File: config.mk
export PLATFORM = ihp-sg13g2
export DESIGN_NAME = adder32_rr_sched
export DESIGN_NICKNAME = d
export VERILOG_FILES = /design/src/rtl/adder32_rr_sched.sv
export SDC_FILE = /design/constraint.sdc
export NUM_CORES = 1
export LEC_CHECK = 0
export ABC_AREA = 1
export BUFFER_PORTS_ARGS = -buffer_cell sg13g2_buf_4
export CELL_PAD_IN_SITES_DETAIL_PLACEMENT = 1
export CELL_PAD_IN_SITES_GLOBAL_PLACEMENT = 2
export CORE_ASPECT_RATIO = 0.7
export CORE_MARGIN = 18
export CORE_UTILIZATION = 25
export DETAILED_ROUTE_END_ITERATION = 12
export GPL_TIMING_DRIVEN = 0
export PLACE_DENSITY = 0.94
export SETUP_SLACK_MARGIN = 0.02
export SYNTH_ARGS = -nofsm -noshare
export SYNTH_HDL_FRONTEND = slang
export SYNTH_SLANG_ARGS = --single-unit
File: constraint.sdc
create_clock -name clk -period 3.6 [get_ports clk]
set_input_delay 0.9 -clock clk [delete_from_list [all_inputs] [get_ports clk]]
set_output_delay 0.9 -clock clk [all_outputs]
set_load 0.01 [all_outputs]
File: src/rtl/adder32_rr_sched.sv
// adder32_rr_sched: round-robin sharing of one registered adder among
// NREQ requesters, with tag tracking, response routing and overflow flag.
module adder32_rr_sched #(
  parameter int NREQ    = 4,
  parameter int W       = 32,
  parameter int ADD_LAT = 1
) (
  input  logic              clk,
  input  logic              rst,
  input  logic              enable,
  input  logic [NREQ-1:0]   req_valid,
  output logic [NREQ-1:0]   req_ready,
  input  logic [NREQ*W-1:0] req_a,
  input  logic [NREQ*W-1:0] req_b,
  output logic [W-1:0]      add_in1,
  output logic [W-1:0]      add_in2,
  input  logic [W-1:0]      add_out,
  output logic [NREQ-1:0]   rsp_valid,
  output logic [W-1:0]      rsp_data,
  output logic              rsp_ovf,
  output logic              busy
);

  localparam int IW    = (NREQ > 1) ? $clog2(NREQ) : 1;
  localparam int IW1   = IW + 1;
  localparam int DEPTH = 1 + ADD_LAT;

  typedef logic [IW-1:0] idx_t;

  typedef struct packed {
    logic v;
    idx_t idx;
    logic sa;
    logic sb;
  } tag_t;

  idx_t            ptr_q, ptr_d;
  logic [W-1:0]    in1_q, in1_d;
  logic [W-1:0]    in2_q, in2_d;
  tag_t            tag_q [DEPTH];
  tag_t            tag_d;
  tag_t            tail;
  logic [NREQ-1:0] grant;
  idx_t            gidx;
  logic            found;
  logic [IW1-1:0]  pos;
  logic [W-1:0]    a_sel, b_sel;
  logic            any_v;

  // Search from the pointer, wrapping modulo NREQ
  always_comb begin
    found = 1'b0;
    gidx  = '0;
    pos   = '0;
    for (int k = 0; k < NREQ; k++) begin
      pos = {1'b0, ptr_q} + IW1'(k);
      if (pos >= IW1'(NREQ)) begin
        pos = pos - IW1'(NREQ);
      end
      if (!found && !rst && enable && req_valid[pos[IW-1:0]]) begin
        found = 1'b1;
        gidx  = pos[IW-1:0];
      end
    end
    grant = '0;
    for (int i = 0; i < NREQ; i++) begin
      grant[i] = found && (gidx == idx_t'(i));
    end
  end

  always_comb begin
    a_sel = '0;
    b_sel = '0;
    for (int i = 0; i < NREQ; i++) begin
      if (grant[i]) begin
        a_sel = a_sel | req_a[i*W +: W];
        b_sel = b_sel | req_b[i*W +: W];
      end
    end
  end

  always_comb begin
    ptr_d     = ptr_q;
    in1_d     = '0;
    in2_d     = '0;
    tag_d     = '0;
    if (found) begin
      ptr_d     = (gidx == idx_t'(NREQ - 1)) ? '0 : gidx + idx_t'(1);
      in1_d     = a_sel;
      in2_d     = b_sel;
      tag_d.v   = 1'b1;
      tag_d.idx = gidx;
      tag_d.sa  = a_sel[W-1];
      tag_d.sb  = b_sel[W-1];
    end
  end

  always_ff @(posedge clk) begin
    if (rst) begin
      ptr_q <= '0;
      in1_q <= '0;
      in2_q <= '0;
      for (int i = 0; i < DEPTH; i++) begin
        tag_q[i] <= '0;
      end
    end else begin
      ptr_q    <= ptr_d;
      in1_q    <= in1_d;
      in2_q    <= in2_d;
      tag_q[0] <= tag_d;
      for (int i = 1; i < DEPTH; i++) begin
        tag_q[i] <= tag_q[i-1];
      end
    end
  end

  assign tail      = tag_q[DEPTH-1];
  assign req_ready = grant;
  assign add_in1   = in1_q;
  assign add_in2   = in2_q;

  // Overflow: like-signed operands whose truncated sum flips sign
  always_comb begin
    rsp_valid = '0;
    for (int i = 0; i < NREQ; i++) begin
      rsp_valid[i] = tail.v && !rst && (tail.idx == idx_t'(i));
    end
    rsp_data = (tail.v && !rst) ? add_out : '0;
    rsp_ovf  = tail.v && !rst && (tail.sa == tail.sb) &&
               (add_out[W-1] != tail.sa);
    any_v    = 1'b0;
    for (int i = 0; i < DEPTH; i++) begin
      any_v = any_v | tag_q[i].v;
    end
    busy = any_v && !rst;
  end

endmodule
File: ihp-sg13g2_excerpts/config.mk
# Some lines of ihp-sg13g2/config.mk
# A value set with ?= is a default, which the design's own settings replace.
export DONT_USE_CELLS += \
sg13g2_lgcp_1 \
sg13g2_sighold \
sg13g2_slgcp_1 \
sg13g2_dfrbp_2
export MIN_ROUTING_LAYER    ?= Metal2
export MAX_ROUTING_LAYER    ?= Metal5
File: ihp-sg13g2_excerpts/tech.lef
# Some lines of ihp-sg13g2/lef/sg13g2_tech.lef
LAYER Metal1
  TYPE ROUTING ;
  DIRECTION HORIZONTAL ;
  PITCH 0.42 ;
  WIDTH 0.16 ;
END Metal1
LAYER Metal2
  TYPE ROUTING ;
  DIRECTION VERTICAL ;
  PITCH 0.48 ;
  WIDTH 0.20 ;
END Metal2
LAYER Metal3
  TYPE ROUTING ;
  DIRECTION HORIZONTAL ;
  PITCH 0.42 ;
  WIDTH 0.20 ;
END Metal3
LAYER Metal4
  TYPE ROUTING ;
  DIRECTION VERTICAL ;
  PITCH 0.48 ;
  WIDTH 0.20 ;
END Metal4
LAYER Metal5
  TYPE ROUTING ;
  DIRECTION HORIZONTAL ;
  PITCH 0.42 ;
  WIDTH 0.20 ;
END Metal5
# Some lines of ihp-sg13g2/lef/sg13g2_stdcell.lef
SITE CoreSite
  CLASS CORE ;
  SIZE 0.48 BY 3.78 ;
END CoreSite
File: ihp-sg13g2_excerpts/setRC.tcl
# Some lines of ihp-sg13g2/setRC.tcl
# kohm/um and pF/um, for estimates until the routed wires are extracted.
set_layer_rc -layer Metal2 -resistance 2.53519E-03 -capacitance 1.69121E-04
set_layer_rc -layer Metal3 -resistance 1.54329E-03 -capacitance 1.82832E-04
set_layer_rc -layer Metal4 -resistance 6.31424E-04 -capacitance 1.66454E-04
set_layer_rc -layer Metal5 -resistance 6.84051E-04 -capacitance 8.57431E-05
set_wire_rc -signal -resistance 2.07259E-03 -capacitance 1.73072E-04
set_wire_rc -clock -resistance 2.48603E-03 -capacitance 1.44812E-04
File: ihp-sg13g2_excerpts/cells.lib
/* Parts of the Liberty data used for synthesis and timing (excerpt, values as in the source).
   Cells: for some kinds of gate, the type with the most instances after synthesis of run 1. It also
   covers part of the worst setup path after synthesis of run 1. Delay tables are given for some
   arcs of that path. Everything else is left out. */
/* ihp-sg13g2/lib/sg13g2_stdcell_typ_1p20V_25C.lib */
library (sg13g2_stdcell_typ_1p20V_25C) {
  delay_model : table_lookup;
  capacitive_load_unit (1,pf);
  leakage_power_unit : "1pW";
  time_unit : "1ns";
  voltage_unit : "1V";
  nom_temperature : 25;
  nom_voltage : 1.2;
  operating_conditions (sg13g2_stdcell_typ_1p20V_25C) {
    process : 1;
    temperature : 25;
    voltage : 1.2;
  }
  lu_table_template (TIMING_DELAY_7x7ds1) {
    variable_1 : input_net_transition;
    variable_2 : total_output_net_capacitance;
  }
  cell (sg13g2_buf_2) {
    area : 9.072;
    cell_leakage_power : 181.545;
    pin (X) {
      direction : "output";
      function : "A";
    }
    pin (A) {
      direction : "input";
      capacitance : 0.00261926;
    }
  }
  cell (sg13g2_dfrbpq_1) {
    area : 48.9888;
    cell_leakage_power : 510.516;
    pin (Q) {
      direction : "output";
      function : "IQ";
    }
    pin (CLK) {
      direction : "input";
      capacitance : 0.00276968;
    }
    pin (D) {
      direction : "input";
      capacitance : 0.00141962;
    }
    pin (RESET_B) {
      direction : "input";
      capacitance : 0.00508666;
    }
    ff (IQ,IQN) {
      clear : "RESET_B'";
      clocked_on : "CLK";
      next_state : "D";
    }
  }
  cell (sg13g2_inv_1) {
    area : 5.4432;
    cell_leakage_power : 63.0032;
    pin (Y) {
      direction : "output";
      function : "!(A)";
      timing () {
        related_pin : "A";
        timing_sense : negative_unate;
        timing_type : combinational;
        cell_fall (TIMING_DELAY_7x7ds1) {
          index_1 ("0.0186, 0.0966, 0.174, 0.3294, 0.6408, 1.263, 2.5074");
          index_2 ("0.001, 0.0234, 0.039, 0.0648, 0.108, 0.18, 0.3");
          values ( \
            "0.0198838, 0.0721482, 0.106608, 0.163526, 0.258838, 0.417664, 0.68239", \
            "0.0396842, 0.11785, 0.155482, 0.21366, 0.309006, 0.467732, 0.732414", \
            "0.0504068, 0.151895, 0.196172, 0.259858, 0.357974, 0.517016, 0.781368", \
            "0.0639681, 0.20284, 0.259958, 0.33725, 0.447722, 0.613551, 0.87889", \
            "0.0825663, 0.278092, 0.355484, 0.457674, 0.59548, 0.788178, 1.07181", \
            "0.10692, 0.382434, 0.493138, 0.633677, 0.820791, 1.06594, 1.40599", \
            "0.138582, 0.518518, 0.678865, 0.883179, 1.1421, 1.4823, 1.92415" \
          );
        }
      }
    }
    pin (A) {
      direction : "input";
      capacitance : 0.00286745;
    }
  }
  cell (sg13g2_nand2_1) {
    area : 7.2576;
    cell_leakage_power : 81.2456;
    pin (Y) {
      direction : "output";
      function : "!(A*B)";
    }
    pin (A) {
      direction : "input";
      capacitance : 0.00288593;
    }
    pin (B) {
      direction : "input";
      capacitance : 0.00297812;
    }
  }
  cell (sg13g2_nor2b_1) {
    area : 9.072;
    cell_leakage_power : 130.258;
    pin (Y) {
      direction : "output";
      function : "!(A+!B_N)";
    }
    pin (A) {
      direction : "input";
      capacitance : 0.00292348;
    }
    pin (B_N) {
      direction : "input";
      capacitance : 0.00226593;
    }
  }
  cell (sg13g2_nor3_1) {
    area : 9.072;
    pin (Y) {
      direction : "output";
      function : "!(A+B+C)";
      timing () {
        related_pin : "B";
        timing_sense : negative_unate;
        timing_type : combinational;
        cell_rise (TIMING_DELAY_7x7ds1) {
          index_1 ("0.0186, 0.0966, 0.174, 0.3294, 0.6408, 1.263, 2.5074");
          index_2 ("0.001, 0.0234, 0.039, 0.0648, 0.108, 0.18, 0.3");
          values ( \
            "0.0713288, 0.270165, 0.406929, 0.632144, 1.00944, 1.63824, 2.68612", \
            "0.0964829, 0.298894, 0.436026, 0.66196, 1.03993, 1.66866, 2.71678", \
            "0.112423, 0.325133, 0.462346, 0.688677, 1.06671, 1.69619, 2.74478", \
            "0.133441, 0.375226, 0.51581, 0.743072, 1.12124, 1.75103, 2.80035", \
            "0.161297, 0.45986, 0.614888, 0.851935, 1.23404, 1.86441, 2.91316", \
            "0.203621, 0.587076, 0.772111, 1.03961, 1.44614, 2.08793, 3.13766", \
            "0.268895, 0.768212, 1.00489, 1.33168, 1.80298, 2.50073, 3.58586" \
          );
        }
      }
    }
    pin (A) {
      direction : "input";
      capacitance : 0.00301098;
    }
    pin (B) {
      direction : "input";
      capacitance : 0.00302226;
    }
    pin (C) {
      direction : "input";
      capacitance : 0.00289876;
    }
  }
}
-- Word level (Yosys, flattened, before mapping)
Memories as Yosys holds them, arrays and structs flattened.
Index checks and enable logic that the tools add are counted.
- register bits: 66
- RAM bits: 10
- input port bits: 295
- output and inout bits: 106
- word-level logic and storage cells: 104
- memories kept: 1
- memory list (name ; words ; bits a word ; read ports ; clocked after memory_dff ; wr ports ; line ; text):
    tag_q ; 2 ; 5 ; 2 ; 0 ; 2 ; 40 ; tag_t tag_q [DEPTH];
- add/subtract/negate cells: 8
- $lt $le $gt $ge: 8
- equal/unequal tests: 8
- mux-type cells: 36
- bitwise logic cells: 10
- reduce and logical (&&, ||, !) cells: 30
- operators with widths (kind ; number):
    32-bit 2-to-1 mux ; 9
    32-bit OR ; 6
    1-bit logical AND ; 23
    2-bit 2-to-1 mux ; 9
    5-bit 2-to-1 mux ; 3
    2-bit by 3-bit less-than comparator with 1-bit output (second input constant) ; 4
    1-bit 2-to-1 mux ; 11
    3-bit >= comparator (second input constant) ; 3
    1-bit binary-select mux with 2-bit select ; 4
    2-bit == test (second input constant) ; 4
    2-bit by 1-bit subtractor with 2-bit output (second input constant) ; 4
    2-bit by 2-bit adder with 3-bit output (second input constant) ; 2
    2-bit by 1-bit == test with 1-bit output (second input constant) ; 2
    1-bit zero test ; 4
    2-bit zero test ; 2
    2-bit by 1-bit adder with 3-bit output (second input constant) ; 1
    2-bit by 3-bit >= comparator with 1-bit output (second input constant) ; 1
    1-bit OR ; 3
    2-bit by 1-bit adder with 2-bit output (second input constant) ; 1
    2-bit OR reduction ; 1
    1-bit == test ; 1
    1-bit != test ; 1
    1-bit inverter ; 1

-- Depth between registers and ports, before layout
Gate-level depths: netlist of run 1.
- word-level depth: 32
- gate-level depth with buffers: 18
- gate-level depth less buffers: 15

-- Worst setup path before layout of run 1
Ideal clock, no wire load.
- path kind: input to output
- start point: in rst
- end point: out req_ready[0]
- arrival: 1886 ps
- required time: 2700 ps
- path slack: 814 ps
- cell stages on the path: 13
- path buffers: 5
- cell sequence: buf_2 -> inv_1 -> nand2_1 -> inv_1 -> nand3b_1 -> buf_2 -> nor2_1 -> nor3_1 -> nand2_1 -> buf_4 -> nor3_1 -> buf_4 -> buf_8
- longest elaborated chain between the ends: 21
- elaborated cells on any way between the ends: 25
- those cells by class: mux (8); reduce/logical (17)
- ends and longest elaborated chain (what ; line ; text):
    start: declaration ; 9 ; input logic rst,
    1-bit zero test (*) ; 60 ; if (!found && !rst && enable && req_valid[pos[IW-1:0]]) begin
    1-bit logical AND (2 in series) ; 60 ;
    1-bit 2-to-1 mux ; 60 ;
    1-bit zero test ; 60 ;
    1-bit logical AND (3 in series) ; 60 ;
    1-bit 2-to-1 mux ; 60 ;
    1-bit zero test ; 60 ;
    1-bit logical AND (3 in series) ; 60 ;
    1-bit 2-to-1 mux ; 60 ;
    1-bit zero test ; 60 ;
    1-bit logical AND (3 in series) ; 60 ;
    2-bit 2-to-1 mux ; 60 ;
    2-bit zero test ; 67 ; grant[i] = found && (gidx == idx_t'(i));
    1-bit logical AND (*) ; 67 ;
    end: declaration ; 12 ; output logic [NREQ-1:0] req_ready,
Every way passes the cells marked *; elsewhere a longest branch is shown, timed or not.

-- Final worst setup path of run 1
Same ends and word-level chain as after synthesis.

-- Use of the excerpt's cells after synthesis of run 1
- cells by type (cell type ; number ; total area (um^2)):
    nand2_1 ; 199 ; 1444.3
    nor2b_1 ; 99 ; 898.1
    dfrbpq_1 ; 74 ; 3625.2
    inv_1 ; 43 ; 234.1
    nor3_1 ; 35 ; 317.5
    buf_2 ; 20 ; 181.4
    types not in the excerpt (20) ; 221 ; 2224.5
    all cells ; 691 ; 8925.0

-- Cell delays on the worst setup path before layout of run 1
Ideal clock, no wire load.
- path kind: input to output
- input arrival: 0.9000 ns
- arcs (cell type ; arc ; transitions ; input transition (ns) ; output load (pF) ; cell delay (ns) ; output arrival (ns)):
    buf_2 ; A->X ; rise->rise ; 0.0000 ; 0.0273 ; 0.0872 ; 0.9872
    inv_1 ; A->Y ; rise->fall ; 0.0656 ; 0.0057 ; 0.0460 ; 1.0332
    nand2_1 ; A->Y ; fall->rise ; 0.0327 ; 0.0059 ; 0.0415 ; 1.0747
    inv_1 ; A->Y ; rise->fall ; 0.0367 ; 0.0137 ; 0.0574 ; 1.1322
    nand3b_1 ; B->Y ; fall->rise ; 0.0503 ; 0.0027 ; 0.0457 ; 1.1779
    buf_2 ; A->X ; rise->rise ; 0.0451 ; 0.0149 ; 0.0902 ; 1.2680
    nor2_1 ; B->Y ; rise->fall ; 0.0429 ; 0.0028 ; 0.0334 ; 1.3014
    nor3_1 ; C->Y ; fall->rise ; 0.0410 ; 0.0031 ; 0.0810 ; 1.3825
    nand2_1 ; B->Y ; rise->fall ; 0.0818 ; 0.0036 ; 0.0667 ; 1.4492
    buf_4 ; A->X ; fall->fall ; 0.0395 ; 0.0305 ; 0.0930 ; 1.5422
    nor3_1 ; B->Y ; fall->rise ; 0.0384 ; 0.0039 ; 0.1032 ; 1.6454
    buf_4 ; A->X ; rise->rise ; 0.0938 ; 0.0466 ; 0.1489 ; 1.7943
    buf_8 ; A->X ; rise->rise ; 0.0644 ; 0.0364 ; 0.0920 ; 1.8863
- arrival: 1.8863 ns
- required time: 2.7000 ns
- path slack: 0.8137 ns

==> flow_summary_export.csv, run 1 <==
group,metric,value,unit
place,place.gp.congestion,0.638,
power_and_ir_drop,clkPwrFrac,19.1,%
timing,hold_viol,0,
timing,period_share,94.6,%
worst_setup_path,worst-setup-path-type,"in2out",
global_routing,antenna_found_initial,0,
global_routing,grtUsageTotal,10.1,%
timing,timing.hold.ws,0.258,ns
power_and_ir_drop,sw_frac_of_total,32.4,%
die,dieArea,50800,µm²
place,port-buffer-count,399,
power_and_ir_drop,p_leak,1190,nW
cells_and_area,fillCellCount,2539,
synth,synth_cell_type_count,26,
die,io_pins,401,
cts,cts_sinks,74,
timing,drv_slew,0,
cts,cts_resized,0,
die,fp.dieH,194,µm
timing,clock_skew,0.00301,ns
cells_and_area,stdcell_count,1233,
detailed_routing,route.metal3.wl,18.6,mm
cells_and_area,regArea,3630,µm²
die,rows,41,
timing,drv_fanout,1,
worst_setup_path,crit_arrival,2.51,ns
detailed_routing,dr_total_vias,5991,
detailed_routing,dr.pass1.iters,4,
timing,worst_slew_pin_slew,0.265,ns
power_and_ir_drop,p_comb_share,47.9,%
synth,netlist_instances,691,
cells_and_area,final_nets,1524,
job,drv_cap,0,
synth,ys_ff_latch,74,
detailed_routing,drt-total-wl,38.7,mm
cts,cts.root.buffer_cell,"buf_8",
synth,synth-seq-area-share,40.6,%
outcome,run_status,"finished, violations left",
timing,rsz0062_at_grt,"no",
timing,max_slew_margin,89.4,%
global_routing,overflow,0,
power_and_ir_drop,switching_power,0.00165,W
die,start_util,25.6,%
worst_setup_path,critPathRequiredTime,2.70,ns
global_routing,grt_pass1_vias,6645,
cells_and_area,utilization,46.9,%
die,fp.dieW,262,µm
synth,syn_area,8930,µm²
detailed_routing,metal4_length,375,µm
worst_setup_path,crit_path_end_kind,"output pin",
die,n_tap_cell,0,
worst_setup_path,crit_fanout,8,
worst_setup_path,critPathLaunchType,"input port",
cts,cts_hold_buf,0,
global_routing,grt_max_degree,17,
cts,insertion_delay,0.30,ns
power_and_ir_drop,power.density,311,nW/µm²
die,coreArea,34900,µm²
outcome,violations,"max-fanout violations",
cts,clk_path_buf_depth,2,
detailed_routing,vias_per_cell,4.86,
cts,post-cts-setup-buffers,0,
place,dp.cells,1210,
detailed_routing,drtIter0Drc,222,
cts,cts_buffers,17,
cts,tritoncts,"built",
synth,yosys_warnings,1,
place,dp_hpwl,34.3,mm
power_and_ir_drop,p_int,0.00344,W
timing,fmax,0.294,GHz
cts,htree_levels,4,
synth,syn_area_per_cell,12.9,µm²
timing,period_minus_slack,3.41,ns
detailed_routing,ant_nets,0,
global_routing,grt_pass1_wl,55.1,mm
cells_and_area,area_growth,83.4,%
cells_and_area,layout-drive-gt1-share,38.0,%
cells_and_area,multiInputGateArea,4330,µm²
power_and_ir_drop,ir_drop,7.95,mV
cts,clkTransAtPathRegs,0.03,ns
timing,setup_ws,0.194,ns
timing,tns,0,ns
min_path,worstHoldPathType,"reg2reg",
detailed_routing,wl_metal2,19.8,mm
detailed_routing,drc_errors,0,
cells_and_area,diodes,0,
detailed_routing,drt-wirelength-per-cell,31.4,µm
timing,setup-violations-final,0,
place,pre_cts_slack,0.0726,ns
power_and_ir_drop,power_frac_seq,33.0,%
## worst max-delay path: stages
cell and delay, ns:
buf_2 0.06, buf_1 0.17, inv_1 0.07, nand2_1 0.06
inv_1 0.09, nand3b_1 0.06, buf_2 0.11, nor2_1 0.04
nor3_1 0.12, nand2_1 0.08, buf_4 0.11, nor3_1 0.11
buf_4 0.13, buf_2 0.17, buf_8 0.12, buf_4 0.09
## sequential cells by signal (all words and copies together) (netlist names)
register	cells
add_in2	31
tag_q	10
add_in1	31
ptr_q	2
## layer usage
metal | vias up | global-route usage (%) | part of all wire (%)
Metal5 | - | 0 | 0
Metal4 | 0 | 0.0440 | 0.97
Metal3 | 66 | 17.4 | 48
Metal2 | 2672 | 23.5 | 51
Metal1 | 3253 | - | -
## layout make-up
type | instances | area share [%]
repair buffers | 446 | 37.5
clock buffers | 17 | 4.58
inverters | 44 | 1.50
multi-input cells | 519 | 26.4
flip-flops and latches | 74 | 22.1
tie cells | 74 | 3.28
plain buffers | 53 | 4.40
clock inverters | 6 | 0.199
## power by group through the flow
stage          Sequential (W)  Clock (W)  Combinational [W]
6_report              0.00168   0.000972            0.00244
5_1_grt               0.00170    0.00103            0.00271
4_1_cts               0.00168   0.000995            0.00249
3_5_place_dp          0.00169          0            0.00248
3_3_place_gp          0.00168          0            0.00231
2_1_floorplan         0.00173          0            0.00120
## cells in the final DEF, fill, tap and decap left out, types with 2 or more instances in the layout
| cell type | Yosys | routed |
|---|---|---|
| nand3_1 | 133 | 133 |
| nor2_1 | 34 | 34 |
| buf_16 | 0 | 16 |
| nand2_1 | 199 | 199 |
| a21oi_1 | 3 | 3 |
| dfrbpq_1 | 74 | 74 |
| o21ai_1 | 2 | 2 |
| tiehi | 1 | 74 |
| nor2b_1 | 99 | 99 |
| buf_4 | 12 | 411 |
| buf_8 | 13 | 14 |
| nand2_2 | 4 | 4 |
| nor3_1 | 35 | 35 |
| inv_1 | 43 | 49 |
| buf_1 | 8 | 54 |
| buf_2 | 20 | 21 |
## synthesized netlist by cell type (all sizes together)
cell    number  area [µm²]
nand2      203        1490
nand3      133        1210
nor2b      100         911
dfrbpq      74        3630
buf         53         720
inv         44         245
nor2        35         258
nor3        35         318
a21oi        3        27.2
o21ai        2        18.1
a221oi       1        14.5
and2         1        9.07
and3         1        12.7
nand3b       1        12.7
nand4        1        10.9
or3          1        12.7
tiehi        1        7.26
xnor2        1        14.5
xor2         1        14.5
## metrics by stage
stage               area (µm²)  total power [W]
floorplan                 9450          0.00294
global placement         15200          0.00399
detailed placement       15600          0.00417
CTS                      16400          0.00517
global route             16400          0.00544
finish                   16400          0.00509
## final timing paths
check,from,end,slack (ns),depth (start not counted)
setup / recovery,rst,req_ready[0],0.19,16
hold / removal,tag_q[0][2]$_SDFF_PP0_,tag_q[0][7]$_SDFF_PP0_,0.26,1
setup reg to reg,ptr_q[0]$_SDFFE_PP0P_,add_in1[16]$_SDFF_PP0_,1.33,17
hold reg to reg,tag_q[0][2]$_SDFF_PP0_,tag_q[0][7]$_SDFF_PP0_,0.26,1
## cells by family after synthesis
family / count (synthesis) / synth area share, %
AOI/OAI and AO/OA: 6 / 0.671
xor gates and xnor gates: 2 / 0.325
buffers and inverters: 97 / 10.8
DFF: 74 / 40.6
other: 1 / 0.0813
and+or+nand+nor: 511 / 47.5
Power figures use the tool's default switching activity.
==> run 2, diff against run 1 <==
--- a/config.mk
+++ b/config.mk
@@ -16,6 +16,7 @@
 export GPL_TIMING_DRIVEN = 0
 export PLACE_DENSITY = 0.94
 export SETUP_SLACK_MARGIN = 0.02
+export SLEW_MARGIN = 10
 export SYNTH_ARGS = -nofsm -noshare
 export SYNTH_HDL_FRONTEND = slang
 export SYNTH_SLANG_ARGS = --single-unit
==> constraint.sdc (replaced) <==
create_clock -name clk -period 4.3 [get_ports clk]
set_input_delay 1.075 -clock clk [delete_from_list [all_inputs] [get_ports clk]]
set_output_delay 1.075 -clock clk [all_outputs]
set_load 0.01 [all_outputs]
==> run 2 against run 1 <==
  * The flow still finishes with violations (max-fanout violations)
  * Clock skew is essentially flat
  * First-iteration DRC count rose by 4.5%
  * Global-route usage stayed put
  * Routed wire length is essentially flat
  * Combinational power is 16% lower
  * Design area is essentially flat
  * Clock power fell by 16%
  * Worst hold slack is the same
  * Sequential share of layout area about the same
  * Setup slack better by 0.22 ns
  * Sequential cell count unchanged
  * Critical endpoint unchanged
  * Largest power group unchanged
==> flow_summary_export.csv, run 2 (synthesis results as in run 1) <==
group,metric,value,unit
outcome,run_status,"finished, violations left",
outcome,violations,"max-fanout violations",
global_routing,overflow,0,
cells_and_area,multiInputGateArea,4330,µm²
die,coreArea,34900,µm²
worst_setup_path,worst-setup-path-type,"in2out",
cts,post-cts-setup-buffers,0,
die,dieArea,50800,µm²
timing,tns,0,ns
detailed_routing,ant_nets,0,
detailed_routing,drtIter0Drc,232,
cells_and_area,layout-drive-gt1-share,38.0,%
place,place.gp.congestion,0.638,
detailed_routing,dr_total_vias,5991,
cells_and_area,area_growth,83.4,%
die,io_pins,401,
cts,cts_hold_buf,0,
timing,period_share,90.5,%
die,rows,41,
timing,period_minus_slack,3.89,ns
cells_and_area,final_cell_mix,"buf_4 (411), nand2_1 (199), nand3_1 (133)",
timing,worst_slew_pin_slew,0.307,ns
cts,htree_levels,4,
timing,drv_fanout,1,
die,fp.dieH,194,µm
worst_setup_path,crit_path_end_kind,"output pin",
cells_and_area,final_nets,1524,
cells_and_area,diodes,0,
global_routing,grtUsageTotal,10.1,%
global_routing,antenna_found_initial,0,
cts,cts.root.buffer_cell,"buf_8",
timing,fmax,0.257,GHz
cts,clkTransAtPathRegs,0.03,ns
timing,clock_skew,0.00301,ns
worst_setup_path,crit_start,"rst",
place,dp_hpwl,34.3,mm
cts,clk_path_buf_depth,2,
power_and_ir_drop,p_leak,1190,nW
timing,setup-violations-final,0,
power_and_ir_drop,ir_drop,6.66,mV
worst_setup_path,crit_arrival,2.81,ns
min_path,worstHoldPathType,"reg2reg",
die,n_tap_cell,0,
power_and_ir_drop,power.density,260,nW/µm²
cts,cts_resized,0,
worst_setup_path,reg2reg_from,"ptr_q[0]$_SDFFE_PP0P_",
job,drv_cap,0,
cts,cts_sinks,74,
cts,tritoncts,"built",
detailed_routing,dr.pass1.iters,4,
detailed_routing,drt-total-wl,38.7,mm
detailed_routing,drc_errors,0,
global_routing,busiest_layer,"Metal2",
min_path,hold_start,"tag_q[0][2]$_SDFF_PP0_",
die,fp.dieW,262,µm
place,port-buffer-count,399,
worst_setup_path,crit_fanout,8,
cells_and_area,fillCellCount,2540,
global_routing,metal2_usage,23.5,%
timing,timing.hold.ws,0.258,ns
worst_setup_path,critPathRequiredTime,3.22,ns
global_routing,grt_max_degree,17,
cells_and_area,final_common_cell,"buf_4",
detailed_routing,drt-wirelength-per-cell,31.4,µm
cells_and_area,regArea,3630,µm²
detailed_routing,vias_per_cell,4.86,
global_routing,grt_use_metal4,0.0440,%
die,start_util,25.6,%
worst_setup_path,critPathLaunchType,"input port",
cts,insertion_delay,0.30,ns
timing,max_slew_margin,87.8,%
global_routing,grt_util_metal3,17.4,%
timing,rsz0062_at_grt,"no",
timing,hold_viol,0,
global_routing,grt_pass1_vias,6645,
global_routing,grt_pass1_wl,55.1,mm
cts,cts_buffers,17,
timing,drv_slew,0,
run 2: path summary, 6_finish.rpt:
check,to,slack [ns],cells past startpoint
worst max-delay path,req_ready[0],0.41,16
worst max register to register,add_in2[22]$_SDFF_PP0_,2.03,18
worst min-delay path,tag_q[0][7]$_SDFF_PP0_,0.26,1
worst min register to register,tag_q[0][7]$_SDFF_PP0_,0.26,1
run 2: through the flow:
step | instance area (µm²) | worst slack [ns] | cells | total power, W | utilization [%]
finish | 16400 | 0.410 | 1233 | 0.00426 | 46.9
global route | 16400 | 0.240 | 1233 | 0.00455 | 46.9
CTS | 16400 | 0.406 | 1233 | 0.00433 | 46.9
detailed placement | 15600 | 0.423 | 1210 | 0.00349 | 44.7
global placement | 15200 | 0.814 | 1163 | 0.00334 | 43.7
floorplan | 9450 | 1.16 | 764 | 0.00246 | -
run 2: per-layer routing:
layer	part of all wire (%)	wire length (µm)
Metal2	51	19800
Metal3	48	18600
Metal4	1.0	387
Metal5	0	0
run 2: critical path, stage by stage:
cell      delay, ns
buf_2          0.06
buf_1          0.17
inv_1          0.07
nand2_1        0.06
inv_1          0.09
nand3b_1       0.06
buf_2          0.11
nor2_1         0.04
nor3_1         0.12
nand2_1        0.08
buf_4          0.11
nor3_1         0.11
buf_4          0.13
buf_1          0.27
buf_8          0.16
buf_4          0.09
run 2: power breakdown:
| group | switching (W) | internal (W) |
|---|---|---|
| sequential | 0.0000523 | 0.00135 |
| clock | 0.000252 | 0.000560 |
| combinational | 0.00108 | 0.000965 |
run 2: area by class of cell:
cell class	instances	area share, %
Buffer	53	4.40
Clock buffer	17	4.58
Clock inverter	6	0.200
Inverter	44	1.50
Multi-Input combinational cell	519	26.4
Sequential cell	74	22.1
Tie cell	74	3.28
Timing Repair Buffer	446	37.5
==> run 3, diff against run 2 <==
--- a/config.mk
+++ b/config.mk
@@ -13,9 +13,9 @@
 export CORE_MARGIN = 18
 export CORE_UTILIZATION = 25
 export DETAILED_ROUTE_END_ITERATION = 12
-export GPL_TIMING_DRIVEN = 0
 export PLACE_DENSITY = 0.94
 export SETUP_SLACK_MARGIN = 0.02
+export SKIP_LAST_GASP = 1
 export SLEW_MARGIN = 10
 export SYNTH_ARGS = -nofsm -noshare
 export SYNTH_HDL_FRONTEND = slang
==> constraint.sdc (replaced) <==
create_clock -name clk -period 4.3 [get_ports clk]
set_input_delay 0.43 -clock clk [delete_from_list [all_inputs] [get_ports clk]]
set_output_delay 0.43 -clock clk [all_outputs]
set_load 0.01 [all_outputs]
==> run 3 against run 2 <==
  * The flow still finishes with violations (max-fanout violations)
  * Sequential power is essentially flat
  * Design area fell by 3.6%
  * Total power is 7.9% lower
  * Setup slack gained 1.3 ns
  * Maximum frequency rose by 51%
  * Clock skew grew 0.0028 ns
  * Sequential share of layout area increased by 0.82 points
  * Non-clock buffer count fell by 36
  * Combinational power down 17%
  * Worst hold slack gained 0.00095 ns
  * Routed wire length down 8.2%
  * Clock power is 0.7% lower
  * Critical path type is now reg2out
==> flow_summary_export.csv, run 3 (synthesis results as in run 1) <==
group,metric,value,unit
cts,cts_resized,0,
timing,drv_fanout,1,
detailed_routing,vias_per_cell,4.77,
die,io_pins,401,
global_routing,grt_pass1_vias,6605,
power_and_ir_drop,p_leak,1220,nW
cts,cts.root.buffer_cell,"buf_8",
die,fp.dieW,262,µm
timing,period_minus_slack,2.57,ns
timing,max_slew_margin,83.9,%
global_routing,grtUsageTotal,9.20,%
global_routing,antenna_found_initial,0,
cells_and_area,stdcell_count,1197,
global_routing,overflow,0,
power_and_ir_drop,ir_drop,5.93,mV
worst_setup_path,slowest_stage,"dfrbpq_1",
cells_and_area,layout-drive-gt1-share,35.5,%
place,dp.cells,1174,
detailed_routing,ant_nets,0,
worst_setup_path,regToRegSetupSlack,1.78,ns
cts,clk_path_buf_depth,2,
worst_setup_path,crit_arrival,2.14,ns
cts,cts_buffers,17,
timing,drv_slew,0,
min_path,hold_start,"tag_q[0][3]$_SDFF_PP0_",
detailed_routing,drtIter0Drc,163,
cells_and_area,final_common_cell,"buf_4",
die,coreArea,34900,µm²
worst_setup_path,reg2reg_from,"ptr_q[0]$_SDFFE_PP0P_",
detailed_routing,dr.pass1.iters,4,
detailed_routing,drt-total-wl,35.6,mm
power_and_ir_drop,p_total,0.00392,W
outcome,run_status,"finished, violations left",
cts,clkTransAtPathRegs,0.03,ns
min_path,worstHoldPathType,"reg2reg",
timing,tns,0,ns
worst_setup_path,critPathLaunchType,"register",
die,dieArea,50800,µm²
worst_setup_path,worst-setup-path-type,"reg2out",
die,rows,41,
place,port-buffer-count,400,
place,dp_hpwl,31.6,mm
worst_setup_path,reg2reg_depth,17,
worst_setup_path,path_cells,"inv_4 > nand2_1 > nand2_2 > o21ai_1 > nand3b_1 > nor2_1 > nor3_1 > nand2_1 > buf_1 > nor2b_2 > buf_4",
min_path,hold_depth,1,
worst_setup_path,crit_family,"simple AND/OR/NAND/NOR gates",
timing,fmax,0.388,GHz
cts,insertion_delay,0.30,ns
place,place.gp.congestion,0.642,
timing,hold_viol,0,
timing,worst_slew_pin_slew,0.404,ns
cells_and_area,fillCellCount,2541,
cts,cts_hold_buf,0,
timing,setup-violations-final,0,
worst_setup_path,rr_endpoint,"add_in2[7]$_SDFF_PP0_",
cts,htree_levels,4,
cts,cts_sinks,74,
worst_setup_path,crit_buf_inv,3,
worst_setup_path,crit_path_end_kind,"output pin",
cells_and_area,diodes,0,
timing,rsz0062_at_grt,"no",
cells_and_area,final_cell_mix,"buf_4 (400), nand2_1 (199), nand3_1 (133)",
cts,post-cts-setup-buffers,0,
cells_and_area,area_growth,76.8,%
worst_setup_path,cpMostUsedCell,"nand2_1",
die,start_util,25.6,%
min_path,min_to,"tag_q[0][8]$_SDFF_PP0_",
die,fp.dieH,194,µm
detailed_routing,drc_errors,0,
global_routing,grt_max_degree,17,
power_and_ir_drop,power.density,249,nW/µm²
cells_and_area,final_nets,1488,
timing,period_share,59.9,%
worst_setup_path,critPathRequiredTime,3.87,ns
worst_setup_path,crit_fanout,8,
outcome,violations,"max-fanout violations",
die,n_tap_cell,0,
job,drv_cap,0,
timing,clock_skew,0.00579,ns
detailed_routing,dr_total_vias,5709,
global_routing,grt_pass1_wl,51.1,mm
detailed_routing,drt-wirelength-per-cell,29.7,µm
worst_setup_path,max_stage_delay,0.29,ns
timing,timing.hold.ws,0.259,ns
cts,tritoncts,"built",
## run 3: cell count changes in the layout (fill, tap and decap cells not counted), sizes merged
cell,change
buf,-36
## run 3: metrics by stage
step           worst slack, ns  instance area [µm²]  util [%]
2_1_floorplan             2.45                 9450         -
3_3_place_gp              1.73                15000      43.0
3_5_place_dp              1.65                15000      43.0
4_1_cts                   1.66                15800      45.2
5_1_grt                   1.44                15800      45.2
6_report                  1.73                15800      45.2
## run 3: power breakdown
| part | internal (W) | switching, W | total (W) |
|---|---|---|---|
| clock | 0.000561 | 0.000246 | 0.000808 |
| sequential | 0.00135 | 0.0000620 | 0.00141 |
| combinational | 0.000755 | 0.000945 | 0.00170 |
## run 3: worst max path at each step
stage,to,cells past startpoint,slack (ns),start
final,req_ready[3],11,1.73,ptr_q[0]$_SDFFE_PP0P_
after detailed placement,add_in2[7]$_SDFF_PP0_,17,1.65,req_valid[1]
after floorplan,req_ready[0],13,2.45,rst
after global routing,add_in2[2]$_SDFF_PP0_,17,1.44,ptr_q[0]$_SDFFE_PP0P_
after CTS,req_ready[3],11,1.66,ptr_q[0]$_SDFFE_PP0P_
after global placement,add_in2[15]$_SDFF_PP0_,15,1.73,req_valid[1]
## run 3: area by class of cell
cell class | count | area (µm²) | area share (%)
Multi-Input combinational cell | 519 | 4330 | 27.4
Timing Repair Buffer | 463 | 6270 | 39.7
Tie cell | 74 | 537 | 3.40
Clock inverter | 6 | 32.7 | 0.207
Inverter | 44 | 245 | 1.55
Clock buffer | 17 | 749 | 4.75
Sequential cell | 74 | 3630 | 23.0
## run 3: routing by layer
metal / GRT usage [%] / wire [µm] / vias to the layer above
Metal2: 21.1 / 18200 / 2505
Metal3: 16.3 / 17300 / 28
Metal4: 0 / 119 / 2
Metal5: 0 / 1 / -
Metal1: - / - / 3174
